<file path="src/rtl/hazard_unit.sv">
// hazard_unit: stall/flush/halt control for the five-stage pipeline.
// Ports: CLK, nRST, ihit, dhit, rs1_ID, rs2_ID, wsel_EX, MemRead_EX,
//   RegWr_EX, MemRead_MEM, MemWr_MEM, branch_taken_EX, j_en_EX,
//   is_halt_EX -> pc_en, if_id_en, flush_IF_ID, pipeline_ctrl,
//   flush_ID_EX, ex_mem_en, halt.
// Optional macro HAZARD_UNIT_PERF_EN adds stall_cycles/flush_events.
module hazard_unit #(
  parameter int DRAIN_CYCLES = 2
) (
  input  logic        CLK,
  input  logic        nRST,
  input  logic        ihit,
  input  logic        dhit,
  input  logic [4:0]  rs1_ID,
  input  logic [4:0]  rs2_ID,
  input  logic [4:0]  wsel_EX,
  input  logic        MemRead_EX,
  input  logic        RegWr_EX,
  input  logic        MemRead_MEM,
  input  logic        MemWr_MEM,
  input  logic        branch_taken_EX,
  input  logic        j_en_EX,
  input  logic        is_halt_EX,
`ifdef HAZARD_UNIT_PERF_EN
  output logic [31:0] stall_cycles,
  output logic [31:0] flush_events,
`endif
  output logic        pc_en,
  output logic        if_id_en,
  output logic        flush_IF_ID,
  output logic        pipeline_ctrl,
  output logic        flush_ID_EX,
  output logic        ex_mem_en,
  output logic        halt
);

  typedef enum logic [1:0] {
    RUN, MEM_WAIT, DRAIN, HALTED
  } state_t;

  state_t     r_state, w_next;
  logic [1:0] r_cnt, w_cnt_next;

  logic w_freeze, w_redir, w_lu, w_redir_fire;
  logic w_pc, w_ifid, w_fifid, w_idex, w_fidex, w_exmem, w_halt;

  assign w_freeze = (MemRead_MEM | MemWr_MEM) & ~dhit;
  assign w_redir  = branch_taken_EX | j_en_EX;
  assign w_lu     = MemRead_EX & RegWr_EX & (wsel_EX != 5'd0)
                  & ((wsel_EX == rs1_ID) | (wsel_EX == rs2_ID));

  always_comb begin
    w_next       = r_state;
    w_cnt_next   = r_cnt;
    w_pc         = 1'b0;
    w_ifid       = 1'b0;
    w_fifid      = 1'b0;
    w_idex       = 1'b0;
    w_fidex      = 1'b0;
    w_exmem      = 1'b0;
    w_halt       = 1'b0;
    w_redir_fire = 1'b0;
    priority case (1'b1)
      (r_state == HALTED): begin
        w_halt = 1'b1;
      end
      w_freeze: begin
        // DRAIN holds its count; other states park in MEM_WAIT
        if (r_state != DRAIN) w_next = MEM_WAIT;
      end
      (r_state == DRAIN): begin
        w_ifid     = 1'b1;
        w_fifid    = 1'b1;
        w_idex     = 1'b1;
        w_fidex    = 1'b1;
        w_exmem    = 1'b1;
        w_cnt_next = r_cnt + 2'd1;
        if (r_cnt == 2'(DRAIN_CYCLES - 1)) w_next = HALTED;
      end
      is_halt_EX: begin
        w_ifid     = 1'b1;
        w_fifid    = 1'b1;
        w_idex     = 1'b1;
        w_fidex    = 1'b1;
        w_exmem    = 1'b1;
        w_next     = DRAIN;
        w_cnt_next = 2'd0;
      end
      w_redir: begin
        w_next       = RUN;
        w_pc         = 1'b1;
        w_ifid       = 1'b1;
        w_fifid      = 1'b1;
        w_idex       = 1'b1;
        w_fidex      = 1'b1;
        w_exmem      = 1'b1;
        w_redir_fire = 1'b1;
      end
      w_lu: begin
        w_next  = RUN;
        w_idex  = 1'b1;
        w_fidex = 1'b1;
        w_exmem = 1'b1;
      end
      !ihit: begin
        w_next  = RUN;
        w_ifid  = 1'b1;
        w_fifid = 1'b1;
        w_idex  = 1'b1;
        w_exmem = 1'b1;
      end
      default: begin
        w_next  = RUN;
        w_pc    = 1'b1;
        w_ifid  = 1'b1;
        w_idex  = 1'b1;
        w_exmem = 1'b1;
      end
    endcase
  end

  // outputs are forced low while reset is held
  assign pc_en         = nRST & w_pc;
  assign if_id_en      = nRST & w_ifid;
  assign flush_IF_ID   = nRST & w_fifid;
  assign pipeline_ctrl = nRST & w_idex;
  assign flush_ID_EX   = nRST & w_fidex;
  assign ex_mem_en     = nRST & w_exmem;
  assign halt          = nRST & w_halt;

  always_ff @(posedge CLK or negedge nRST) begin
    if (!nRST) begin
      r_state <= RUN;
      r_cnt   <= 2'd0;
    end else begin
      r_state <= w_next;
      r_cnt   <= w_cnt_next;
    end
  end

`ifdef HAZARD_UNIT_PERF_EN
  logic [31:0] r_stall, r_flush;

  always_ff @(posedge CLK or negedge nRST) begin
    if (!nRST) begin
      r_stall <= 32'd0;
      r_flush <= 32'd0;
    end else begin
      if (!pc_en && !halt && r_stall != 32'hFFFF_FFFF)
        r_stall <= r_stall + 32'd1;
      if (w_redir_fire && r_flush != 32'hFFFF_FFFF)
        r_flush <= r_flush + 32'd1;
    end
  end

  assign stall_cycles = r_stall;
  assign flush_events = r_flush;
`endif

endmodule

</file>
<file path="config.mk">
export PLATFORM = ihp-sg13g2
export DESIGN_NAME = hazard_unit
export DESIGN_NICKNAME = d
export VERILOG_FILES = /design/src/rtl/hazard_unit.sv
export SDC_FILE = /design/constraint.sdc
export NUM_CORES = 1
export LEC_CHECK = 0
export ABC_AREA = 1
export BUFFER_PORTS_ARGS = -buffer_cell sg13g2_buf_2
export CORE_AREA = 35 35 98 101
export DETAILED_ROUTE_END_ITERATION = 12
export DIE_AREA = 0 0 133 136
export PLACE_DENSITY = 0.39
export SETUP_SLACK_MARGIN = 0.15
export SYNTH_ARGS = -nofsm -noshare
export SYNTH_HDL_FRONTEND = slang
export SYNTH_SLANG_ARGS = --single-unit
</file>
<file path="constraint.sdc">
create_clock -name CLK -period 0.9 [get_ports CLK]
set_clock_uncertainty 0.1 [all_clocks]
set_input_delay 0.135 -clock CLK [delete_from_list [all_inputs] [get_ports CLK]]
set_output_delay 0.135 -clock CLK [all_outputs]
set_load 0.01 [all_outputs]
</file>
Yosys cells after proc, flatten, opt, wreduce, memory -nomap -nowiden

Cells that the tools add are included.
Widths: inputs -> output; s select.

Register bits after elaboration: 4
Output and inout bits: 7
Input port bits: 26

$add $sub $neg: 1
Equal/unequal tests: 8
Mux-type cells: 36
Reduce and logical (&&, ||, !) cells: 4
Bitwise operators: 16

Operators by type and width:

| operator            | count |
|---|---|
| $mux 1              | 29 |
| $mux 2              | 7 |
| $and 1x1->1         | 10 |
| $eq 5x5->1          | 2 |
| $reduce_and 3->1    | 2 |
| $reduce_bool 5->1   | 1 |
| $eq 2x2->1 const B  | 2 |
| $ne 3x2->1 const B  | 1 |
| $not 1->1           | 3 |
| $or 1x1->1          | 3 |
| $add 2x1->2 const B | 1 |
| $eq 2x1->1 const B  | 1 |
| $ne 2x1->1 const B  | 1 |
| $ne 2x2->1 const B  | 1 |
| $reduce_bool 2->1   | 1 |

Depth between registers and ports, before layout

Gate-level depths: netlist of run 1.

Depth after elaboration: 10
Mapped depth: 8

Least setup slack after synthesis of run 1

Ideal clock, no wire load.

Path type: reg2out
Start: register r_state[1]
End: output port flush_IF_ID
Path slack: -0.008 ns
Data arrival time: 0.673 ns
Stages on the path, launching flop included: 8
Cells stage by stage: dfrbpq_1 inv_4 nor2_2 or2_2 nor2b_1 inv_1 nor2b_1 nor3_1

Word-level cells in the longest chain between the ends: 5

RTL lines:

| item                     | RTL line | RTL |
|---|---|---|
| start: declaration       | 41       | `state_t r_state, w_next;` |
| start signal: assignment | 136      | `r_state <= w_next;` |
| $eq 2x2->1               | 71       | `(r_state == DRAIN): begin` |
| $mux 1 (2 in a row)      | 63       | `priority case (1'b1)` |
| $mux 1 *                 | 63       |  |
| $and 1x1->1 *            | 125      | `assign flush_IF_ID = nRST & w_fifid;` |
| end: declaration         | 30       | `output logic flush_IF_ID,` |

Mark *: on every way between the ends. The rest lies on a longest branch, timed or not.

Final worst setup path of run 1

Start: register r_state[1]
End: output port pc_en

Word-level cells in the longest chain between the ends: 5

RTL lines:

| item                | RTL line | RTL |
|---|---|---|
| $eq 2x2->1          | 71       |  |
| $mux 1 (2 in a row) | 63       |  |
| $mux 1 *            | 63       |  |
| $and 1x1->1 *       | 123      | `assign pc_en = nRST & w_pc;` |
| end: declaration    | 28       | `output logic pc_en,` |

Marks and branches as above.

==> results of run 1 <==
-- final timing paths --
path | end | start | slack [ns] | cells after the start
hold reg to reg | r_cnt[1] | r_cnt[1] | 0.21 | 2
setup / recovery | pc_en | r_state[1] | -0.19 | 7
hold / removal | r_cnt[0] | nRST | 0.21 | 2
max in group asynchronous | r_state[1] | nRST | 0.46 | 2
setup reg to reg | r_cnt[0] | r_state[1] | -0.10 | 8
min in group CLK | r_state[0] | dhit | 0.21 | 5
-- repair_timing --
item / in CTS / in global routing
pin swaps: 4 / 9
resized for setup: 8 / 12
cloned: 0 / 0
hold endpoints to repair: 0 / 0
setup endpoints to repair: 10 / 11
setup buffers: 1 / 1
-- registers in the layout (all words and copies together) (netlist names) --
| name | flops |
|---|---|
| r_cnt | 2 |
| r_state | 2 |
-- placed cells by master, fill, tap and decap left out, drive strengths merged --
cell    instances
buf            55
nand2          13
inv             9
nor2            8
xnor2           7
a21oi           6
dfrbpq          4
nand3           3
xor2            3
nor2b           3
nor3            3
or2             1
nand2b          1
o21ai           1
a22oi           1
-- stage by stage --
stage | setup TNS, ns | total power, mW | setup slack, ns
global route | -1.86 | 0.487 | -0.259
global placement | -0.684 | 0.327 | -0.173
detailed placement | -0.656 | 0.326 | -0.170
CTS | -1.21 | 0.451 | -0.194
finish | -1.23 | 0.458 | -0.191
floorplan | 0 | 0.262 | 0.0223
-- cells by family after synthesis --
family | share of synthesized area [%]
buf+inv | 8.92
simple gates | 35.2
xor+xnor | 19.3
flops | 26.0
compound gates | 10.6
-- layout make-up --
type | instances | area share (%)
multi-input combinational | 50 | 40.8
sequential | 4 | 14.7
inverter | 9 | 5.89
clock buffer | 4 | 2.54
timing repair buffer | 51 | 36.0
-- power by group --
part           internal (mW)  switching [mW]  total (mW)
Sequential             0.215               0       0.215
Combinational         0.0670          0.0521       0.119
Clock                 0.0774          0.0457       0.123
Total                  0.360          0.0978       0.458
-- metal layers --
metal | global-route usage (%) | vias to the layer above | part of all wire, % | wire [um]
Metal3 | 3.17 | 0 | 39 | 1060
Metal2 | 5.60 | 182 | 61 | 1690
Metal4 | 0 | 0 | 0 | 0
Metal5 | 0 | - | 0 | 0
Metal1 | - | 309 | - | -
==> qor.log, run 1 <==
[final_layout] area of the multi-input gates 553 sq um
[run_status] status complete, but fails checks
[synth] fraction of post-synthesis cell area in the top cell type by area 26.0%
[grt] global-route total usage across every layer 2.12%
[timing] worst rel slew slack 95.5%
[setup_path] combined buffer and inverter count along the critical path 3
[die] overall die width 133 um
[detailed_routing] detail-routed via count per cell 4.16
[synth] top cells by area, synth sg13g2_dfrbpq_1 (26%), sg13g2_xnor2_1 (13%), sg13g2_nand2_1 (12%)
[detailed_routing] Routed WL per cell 23.3 um
[die] overall die area 0.0181 sq mm
[synth] net count after synthesis 90
[setup_path] Crit path largest cell delay 0.20 ns
[timing] clock period minus final worst setup slack 1.09 ns
[cts] number of buffers between clock root and the deepest sink 2
[die] tap cell instance count 0
[cts] clock slew at the register clock pins of the worst setup and hold paths 0.03 ns
[place] Inst Count DP 112
[cts] # hold bufs at CTS 0
[setup_path] top cell family by delay on the critical path simple AND/OR/NAND/NOR gates
[setup_path] sequence of cells on the critical path inv_4 > nor2_2 > or2_2 > buf_2 > nand2b_1 > a21oi_2 > buf_2
[power_and_ir_drop] cell area power density 338 mW/mm^2
[run] max-capacitance violation count 0
[die] site row count 16
[place] total of buffers placed on input and output ports 32
[detailed_routing] remaining design rule violation count 0
[synth] Cell variety after synth 20
[cts] clock buffer count from CTS 3
[cts] CTS tree done
[synth] YS warnings 1
[final_layout] fill count 284
[setup_path] cell with the biggest individual delay on the critical path sg13g2_dfrbpq_2
[final_layout] Final Non-Filler Cells 118
[final_layout] antenna fix cells 0
[detailed_routing] detailed-route wire length 2.75 mm
[final_layout] total number of nets in the final design 145
[die] top-level I/O count 33
[min_path] Hold WC Path Type input port to async pin
[timing] top achievable clock speed 0.916 GHz
[final_layout] Sequential cell area 200 sq um
[cts] CTS H-tree lvls 1
[final_layout] Area Growth Syn to Fin 80.0%
[die] core footprint 0.00380 sq mm
[place] GP Congestion 0.488
[final_layout] final standard cell utilization of the core 35.6%
[detailed_routing] length of the first detailed-routing pass in iterations 2
[grt] total global routing overflow 0
[timing] number of max-fanout violations in the final report 0
[grt] initial antenna violation count 0
[synth] syn_area_per_cell 11.8 sq um
[power_and_ir_drop] leakage power figure 156 nW
[synth] flops & latches, synth 4
[timing] Pins Over Slew Limit 0
[synth] netlist area before placement 753 sq um
[setup_path] endpoint class of the critical path output pin
[setup_path] Worst setup SP type flop
[grt] pin count of the biggest net entering global routing 6
[setup_path] Crit path required time 0.66 ns
[timing] slew at the pin with the worst max-slew slack 0.114 ns
[synth] synth cell count leaders sg13g2_nand2_1 (12), sg13g2_xnor2_1 (7), sg13g2_nor2_1 (6), sg13g2_a21oi_1 (5), sg13g2_inv_1 (5)
[setup_path] data arrival time at the worst-slack endpoint 0.86 ns
[final_layout] post-route cell area 0.00136 sq mm
[detailed_routing] Antenna Violating Nets Remaining 0
[synth] commonest register cell after synthesis sg13g2_dfrbpq_1
[timing] RSZ-0062 raised after global routing true
[final_layout] proportion of layout cells with a drive suffix above 1 58.5%
[place] hpwl dp 2.50 mm
[cts] insertion delay to the later sink of the worst-skew pair 0.14 ns
[synth] Post-Syn Instances 64
[setup_path] cell seen most often among critical-path stages sg13g2_buf_2
[grt] via count of the first global-routing pass 583
[cts] CTS Root Cell sg13g2_buf_2
[place] Post-DP Area 0.00121 sq mm
[detailed_routing] via total after detailed routing 491
[timing] worst hold margin 0.205 ns
[run_status] violations in the final reports negative setup slack
[die] initial cell density of the core 19.8%
[setup_path] WS Path Type flop to output pin
[detailed_routing] number of DRC violations after detailed-routing iteration 0 9
[timing] post-route clock period utilization 121%
[synth] cell with the most instances after synthesis sg13g2_nand2_1
[timing] # setup viols final 9
[setup_path] critical path peak fanout 3
[synth] share of synthesized area occupied by flip-flops and latches 26.0%
[grt] wire length of the first global-routing pass 3.90 mm
[synth] cell taking the most area after synthesis sg13g2_dfrbpq_1
[die] die span in y 136 um
[cts] total number of clock tree sinks 4
[timing] final worst slack -0.191 ns
[power_and_ir_drop] peak supply drop 0.000662 V
[timing] Hold Vio Cnt, Final 0
No activity file was read; power rests on OpenSTA's default activity.
==> run 2, diff against run 1 <==
--- a/config.mk
+++ b/config.mk
@@ -7,10 +7,10 @@
 export LEC_CHECK = 0
 export ABC_AREA = 1
 export BUFFER_PORTS_ARGS = -buffer_cell sg13g2_buf_2
-export CORE_AREA = 35 35 98 101
+export CORE_AREA = 20 20 83 86
 export DETAILED_ROUTE_END_ITERATION = 12
-export DIE_AREA = 0 0 133 136
-export PLACE_DENSITY = 0.39
+export DIE_AREA = 0 0 103 106
+export PLACE_DENSITY = 0.52
 export SETUP_SLACK_MARGIN = 0.15
 export SYNTH_ARGS = -nofsm -noshare
 export SYNTH_HDL_FRONTEND = slang
==> qor.log, run 2 (same netlist as run 1, synthesis figures left out) <==
[grt] pin count of the biggest net entering global routing 6 [unchanged]
[min_path] Hold WC Path Type flop to flop [was input port to async pin]
[timing] Hold Vio Cnt, Final 0 [unchanged]
[cts] insertion delay to the later sink of the worst-skew pair 0.14 ns [about the same]
[timing] RSZ-0062 raised after global routing true [unchanged]
[grt] via count of the first global-routing pass 567 [was 583]
[setup_path] sequence of cells on the critical path inv_4 > nor2_2 > or2_2 > nor2b_2 > inv_2 > nor2_2 > nor3_2 > buf_2 [was inv_4 > nor2_2 > or2_2 > buf_2 > nand2b_1 > a21oi_2 > buf_2]
[detailed_routing] Routed WL per cell 18.4 um [was 23.3 um]
[setup_path] data arrival time at the worst-slack endpoint 0.87 ns [was 0.86 ns]
[timing] final worst slack -0.202 ns [was -0.191 ns]
[timing] post-route clock period utilization 122% [was 121%]
[final_layout] proportion of layout cells with a drive suffix above 1 53.2% [was 58.5%]
[detailed_routing] detailed-route wire length 2.32 mm [was 2.75 mm]
[detailed_routing] highest signal layer in the routed design Metal4 [was Metal3]
[setup_path] cell with the biggest individual delay on the critical path sg13g2_dfrbpq_2 [unchanged]
[setup_path] Worst setup SP type flop [unchanged]
[final_layout] antenna fix cells 0 [unchanged]
[cts] CTS H-tree lvls 1 [unchanged]
[cts] clock buffer count from CTS 3 [unchanged]
[place] hpwl dp 1.99 mm [was 2.50 mm]
[run_status] violations in the final reports negative setup slack [unchanged]
[detailed_routing] via total after detailed routing 560 [was 491]
[place] total of buffers placed on input and output ports 32 [unchanged]
[run_status] status complete, but fails checks [unchanged]
[final_layout] fill count 258 [was 284]
[timing] slew at the pin with the worst max-slew slack 0.131 ns [was 0.114 ns]
[final_layout] most common cell after layout, fill and taps aside sg13g2_buf_2 [unchanged]
[cts] CTS tree done [unchanged]
[setup_path] WS Path Type flop to output pin [unchanged]
[timing] Pins Over Slew Limit 0 [unchanged]
[detailed_routing] length of the first detailed-routing pass in iterations 3 [was 2]
[timing] worst hold margin 0.209 ns [was 0.205 ns]
[detailed_routing] wire length the detailed router placed on Metal2 1.61 mm [was 1.69 mm]
[die] initial cell density of the core 20.0% [was 19.8%]
[setup_path] endpoint class of the critical path output pin [unchanged]
[detailed_routing] remaining design rule violation count 0 [unchanged]
[die] site row count 16 [unchanged]
[detailed_routing] routed wl Metal3 708 um [was 1.06 mm]
[grt] wire length of the first global-routing pass 3.66 mm [was 3.90 mm]
[die] overall die area 0.0109 sq mm [was 0.0181 sq mm]
[cts] number of buffers between clock root and the deepest sink 2 [unchanged]
[grt] global-route total usage across every layer 3.15% [was 2.12%]
[detailed_routing] detail-routed via count per cell 4.44 [was 4.16]
[cts] clock slew at the register clock pins of the worst setup and hold paths 0.03 ns [about the same]
[timing] clock period minus final worst setup slack 1.10 ns [was 1.09 ns]
[setup_path] Crit path required time 0.66 ns [about the same]
[grt] initial antenna violation count 0 [unchanged]
[die] overall die width 103 um [was 133 um]
[cts] # hold bufs at CTS 0 [unchanged]
[final_layout] leading registers by flop count r_cnt (2), r_state (2) [unchanged]
[detailed_routing] number of DRC violations after detailed-routing iteration 0 19 [was 9]
[timing] worst rel slew slack 94.8% [was 95.5%]
[place] GP Congestion 0.531 [was 0.488]
[detailed_routing] WL Metal4 9 um [was 0 um]
[die] top-level I/O count 33 [unchanged]
[cts] CTS Root Cell sg13g2_buf_2 [unchanged]
[final_layout] Area Growth Syn to Fin 92.0% [was 80.0%]
[power_and_ir_drop] total power 0.468 mW [was 0.458 mW]
[detailed_routing] Antenna Violating Nets Remaining 0 [unchanged]
[setup_path] combined buffer and inverter count along the critical path 3 [unchanged]
[run] max-capacitance violation count 0 [unchanged]
[setup_path] cell seen most often among critical-path stages sg13g2_nor2_2 [was sg13g2_buf_2]
[die] tap cell instance count 0 [unchanged]
[setup_path] critical path peak fanout 3 [unchanged]
[timing] number of max-fanout violations in the final report 0 [unchanged]
[power_and_ir_drop] peak supply drop 0.000726 V [was 0.000662 V]
[power_and_ir_drop] leakage power figure 155 nW [was 156 nW]
[setup_path] top cell family by delay on the critical path simple AND/OR/NAND/NOR gates [unchanged]
[timing] # setup viols final 10 [was 9]
[die] die span in y 106 um [was 136 um]
[grt] total global routing overflow 0 [unchanged]
[die] core footprint 0.00377 sq mm [was 0.00380 sq mm]
[final_layout] total number of nets in the final design 153 [was 145]
[power_and_ir_drop] cell area power density 324 mW/mm^2 [was 338 mW/mm^2]
[setup_path] Crit path largest cell delay 0.20 ns [about the same]
[cts] total number of clock tree sinks 4 [unchanged]
[timing] top achievable clock speed 0.907 GHz [was 0.916 GHz]
[final_layout] most used cells in the layout excluding fill and tap cells sg13g2_buf_2 (35), sg13g2_buf_1 (21), sg13g2_nand2_1 (8) [was sg13g2_buf_2 (37), sg13g2_buf_1 (14), sg13g2_xnor2_1 (7), sg13g2_nand2_1 (7), sg13g2_nand2_2 (6)]
==> run 2: final cells by class <==
cell class / instances / area, sq um / area share [%]
repair buffers: 59 / 591 / 40.9
multi-input cells: 50 / 543 / 37.5
inverters: 9 / 78.0 / 5.40
clock buffers: 4 / 34.5 / 2.38
flip-flops and latches: 4 / 200 / 13.8
==> run 2: per-stage QoR <==
stage	cell area [sq um]	std cells	TNS [ns]	utilization, %	setup WS (ns)
final	1450	126	-1.26	38.3	-0.202
after floorplan	791	64	0	-	0.0223
after CTS	1310	121	-1.09	34.8	-0.199
after detailed placement	1210	112	-0.552	32.0	-0.148
after global placement	1210	112	-0.559	32.0	-0.147
after global routing	1450	126	-1.87	38.3	-0.262
==> run 2: worst paths after layout <==
path | startpoint | to | slack (ns) | cells past startpoint
max | r_state[1] | flush_IF_ID | -0.20 | 8
min | r_cnt[1] | r_cnt[1] | 0.21 | 2
max reg2reg | r_state[1] | r_cnt[0] | -0.10 | 8
min reg2reg | r_cnt[1] | r_cnt[1] | 0.21 | 2
max in group asynchronous | nRST | r_state[1] | 0.45 | 2
min in group asynchronous | nRST | r_cnt[1] | 0.22 | 2
==> run 2: worst reg2reg max path, stage by stage (launching register included) <==
cell	delay, ns
sg13g2_dfrbpq_2	0.20
sg13g2_inv_4	0.03
sg13g2_nor2_2	0.06
sg13g2_or2_2	0.11
sg13g2_buf_8	0.07
sg13g2_buf_8	0.06
sg13g2_nand3_1	0.09
sg13g2_buf_1	0.10
sg13g2_a21oi_1	0.06
==> run 2: timing repair <==
action,in CTS,in global routing
pin swaps,4,14
endpoints found under the setup margin,10,11
setup buffers,5,5
resized for setup,7,14
==> run 2: per-layer routing <==
layer   track usage, %  up-vias
Metal5               0        -
Metal4               0        0
Metal3            3.55        2
Metal2            10.1      231
Metal1               -      327
==> run 2: where the power goes <==
group	internal (mW)	switching, mW
Clock	0.0774	0.0431
Sequential	0.215	0
Combinational	0.0798	0.0525
Total	0.372	0.0956
==> run 3, diff against run 2 <==
--- a/config.mk
+++ b/config.mk
@@ -7,11 +7,15 @@
 export LEC_CHECK = 0
 export ABC_AREA = 1
 export BUFFER_PORTS_ARGS = -buffer_cell sg13g2_buf_2
+export CELL_PAD_IN_SITES_DETAIL_PLACEMENT = 0
+export CELL_PAD_IN_SITES_GLOBAL_PLACEMENT = 1
 export CORE_AREA = 20 20 83 86
+export CTS_BUF_LIST = sg13g2_buf_2
 export DETAILED_ROUTE_END_ITERATION = 12
 export DIE_AREA = 0 0 103 106
-export PLACE_DENSITY = 0.52
+export PLACE_DENSITY = 0.67
 export SETUP_SLACK_MARGIN = 0.15
 export SYNTH_ARGS = -nofsm -noshare
 export SYNTH_HDL_FRONTEND = slang
 export SYNTH_SLANG_ARGS = --single-unit
+export TNS_END_PERCENT = 50
==> qor.log, run 3 (same netlist as run 1, synthesis figures left out) <==
[run_status] status complete, but fails checks [unchanged]
[run_status] violations in the final reports negative setup slack [unchanged]
[timing] final-layout setup total negative slack -1.14 ns [was -1.26 ns]
[min_path] Hold WC Path Type flop to flop [unchanged]
[die] core footprint 0.00377 sq mm [unchanged]
[setup_path] endpoint class of the critical path output pin [unchanged]
[setup_path] Worst setup SP type flop [unchanged]
[timing] RSZ-0062 raised after global routing true [unchanged]
[detailed_routing] detailed-route wire length 2.33 mm [was 2.32 mm]
[power_and_ir_drop] peak supply drop 0.000656 V [was 0.000726 V]
[cts] clock buffer count from CTS 3 [unchanged]
[detailed_routing] number of DRC violations after detailed-routing iteration 0 18 [was 19]
[setup_path] data arrival time at the worst-slack endpoint 0.86 ns [was 0.87 ns]
[grt] pin count of the biggest net entering global routing 6 [unchanged]
[run] max-capacitance violation count 0 [unchanged]
[power_and_ir_drop] total power 0.489 mW [was 0.468 mW]
[detailed_routing] Antenna Violating Nets Remaining 0 [unchanged]
[place] hpwl dp 1.93 mm [was 1.99 mm]
[grt] global-route total usage across every layer 2.94% [was 3.15%]
[cts] CTS Root Cell sg13g2_buf_2 [unchanged]
[grt] initial antenna violation count 0 [unchanged]
[timing] worst rel slew slack 94.9% [was 94.8%]
[final_layout] post-route cell area 0.00142 sq mm [was 0.00145 sq mm]
[setup_path] critical path peak fanout 3 [unchanged]
[place] total of buffers placed on input and output ports 32 [unchanged]
[grt] total global routing overflow 0 [unchanged]
[cts] CTS tree done [unchanged]
[setup_path] Crit path required time 0.66 ns [about the same]
[timing] slew at the pin with the worst max-slew slack 0.127 ns [was 0.131 ns]
[grt] via count of the first global-routing pass 579 [was 567]
[die] overall die width 103 um [unchanged]
[timing] Hold Vio Cnt, Final 0 [unchanged]
[detailed_routing] remaining design rule violation count 0 [unchanged]
[setup_path] WS Path Type flop to output pin [unchanged]
[final_layout] most common cell after layout, fill and taps aside sg13g2_buf_2 [unchanged]
[timing] Pins Over Slew Limit 0 [unchanged]
[die] initial cell density of the core 20.0% [unchanged]
[cts] total number of clock tree sinks 4 [unchanged]
[cts] CTS H-tree lvls 1 [unchanged]
[place] GP Congestion 0.537 [was 0.531]
[final_layout] total number of nets in the final design 144 [was 153]
[place] setup slack at placement -0.166 ns [was -0.148 ns]
[cts] number of buffers between clock root and the deepest sink 2 [unchanged]
[timing] number of max-fanout violations in the final report 0 [unchanged]
[power_and_ir_drop] leakage power figure 153 nW [was 155 nW]
[timing] top achievable clock speed 0.917 GHz [was 0.907 GHz]
[place] Post-DP Area 0.00120 sq mm [was 0.00121 sq mm]
[final_layout] antenna fix cells 0 [unchanged]
[cts] # hold bufs at CTS 0 [unchanged]
[final_layout] leading registers by flop count r_cnt (2), r_state (2) [unchanged]
[final_layout] Area Growth Syn to Fin 88.4% [was 92.0%]
[grt] wire length of the first global-routing pass 3.46 mm [was 3.66 mm]
[timing] clock period minus final worst setup slack 1.09 ns [was 1.10 ns]
[timing] worst hold margin 0.207 ns [was 0.209 ns]
[timing] final worst slack -0.191 ns [was -0.202 ns]
[final_layout] most used cells in the layout excluding fill and tap cells sg13g2_buf_2 (32), sg13g2_buf_1 (14), sg13g2_nand2_1 (8) [was sg13g2_buf_2 (35), sg13g2_buf_1 (21), sg13g2_nand2_1 (8)]
[final_layout] proportion of layout cells with a drive suffix above 1 56.4% [was 53.2%]
[die] die span in y 106 um [unchanged]
[die] tap cell instance count 0 [unchanged]
[die] site row count 16 [unchanged]
[die] overall die area 0.0109 sq mm [unchanged]
[die] top-level I/O count 33 [unchanged]
[cts] insertion delay to the later sink of the worst-skew pair 0.13 ns [was 0.14 ns]
[detailed_routing] detail-routed via count per cell 4.48 [was 4.44]
[detailed_routing] via total after detailed routing 524 [was 560]
[detailed_routing] Routed WL per cell 19.9 um [was 18.4 um]
[power_and_ir_drop] cell area power density 345 mW/mm^2 [was 324 mW/mm^2]
[timing] # setup viols final 9 [was 10]
[cts] clock slew at the register clock pins of the worst setup and hold paths 0.03 ns [about the same]
[detailed_routing] length of the first detailed-routing pass in iterations 4 [was 3]
[timing] post-route clock period utilization 121% [was 122%]
## run 3: timing repair
| action | 4_1_cts | 5_1_grt |
|---|---|---|
| hold endpoints to repair | 0 | 0 |
| setup buffers | 1 | 1 |
| setup endpoints to repair | 10 | 11 |
| gates cloned | 0 | 0 |
| pin swaps | 3 | 13 |
| gates resized for setup | 5 | 16 |
## run 3: worst paths after layout
check | startpoint | end | slack (ns) | cells after the start
max | r_state[1] | flush_IF_ID | -0.19 | 8
min | r_cnt[1] | r_cnt[1] | 0.21 | 2
max reg2reg | r_state[1] | r_cnt[0] | -0.09 | 8
min reg2reg | r_cnt[1] | r_cnt[1] | 0.21 | 2
max in group asynchronous | nRST | r_state[0] | 0.45 | 2
min in group asynchronous | nRST | r_cnt[0] | 0.22 | 2
## run 3: routing by layer
layer,GRT usage [%],up-vias,wire (um)
Metal4,0,0,3
Metal5,0,-,0
Metal2,8.51,212,1580
Metal1,-,310,-
Metal3,3.95,2,751
## run 3: worst max-delay path, cell delays in order, from the launching register on
cell	delay (ns)
sg13g2_dfrbpq_2	0.20
sg13g2_inv_4	0.03
sg13g2_nor2_2	0.03
sg13g2_or2_2	0.14
sg13g2_nor2b_2	0.07
sg13g2_inv_2	0.04
sg13g2_nor2_2	0.08
sg13g2_nor3_2	0.05
sg13g2_buf_2	0.09
## run 3: where the power goes
group	internal [mW]	total (mW)	switching, mW
Sequential	0.215	0.215	0
Combinational	0.0919	0.144	0.0519
Clock	0.0861	0.130	0.0436
Total	0.393	0.489	0.0955
## run 3: cell type report
class / instances / area [sq um]
timing repair buffer: 50 / 557
inverter: 9 / 78.0
sequential: 4 / 200
fill: 277 / 2360
multi-input combinational: 50 / 548
clock buffer: 4 / 36.3
## run 3: through the flow
step	cells	util [%]
final	117	37.6
after global routing	117	37.6
after CTS	116	33.7
after detailed placement	111	31.8
after global placement	111	31.8
after floorplan	64	-
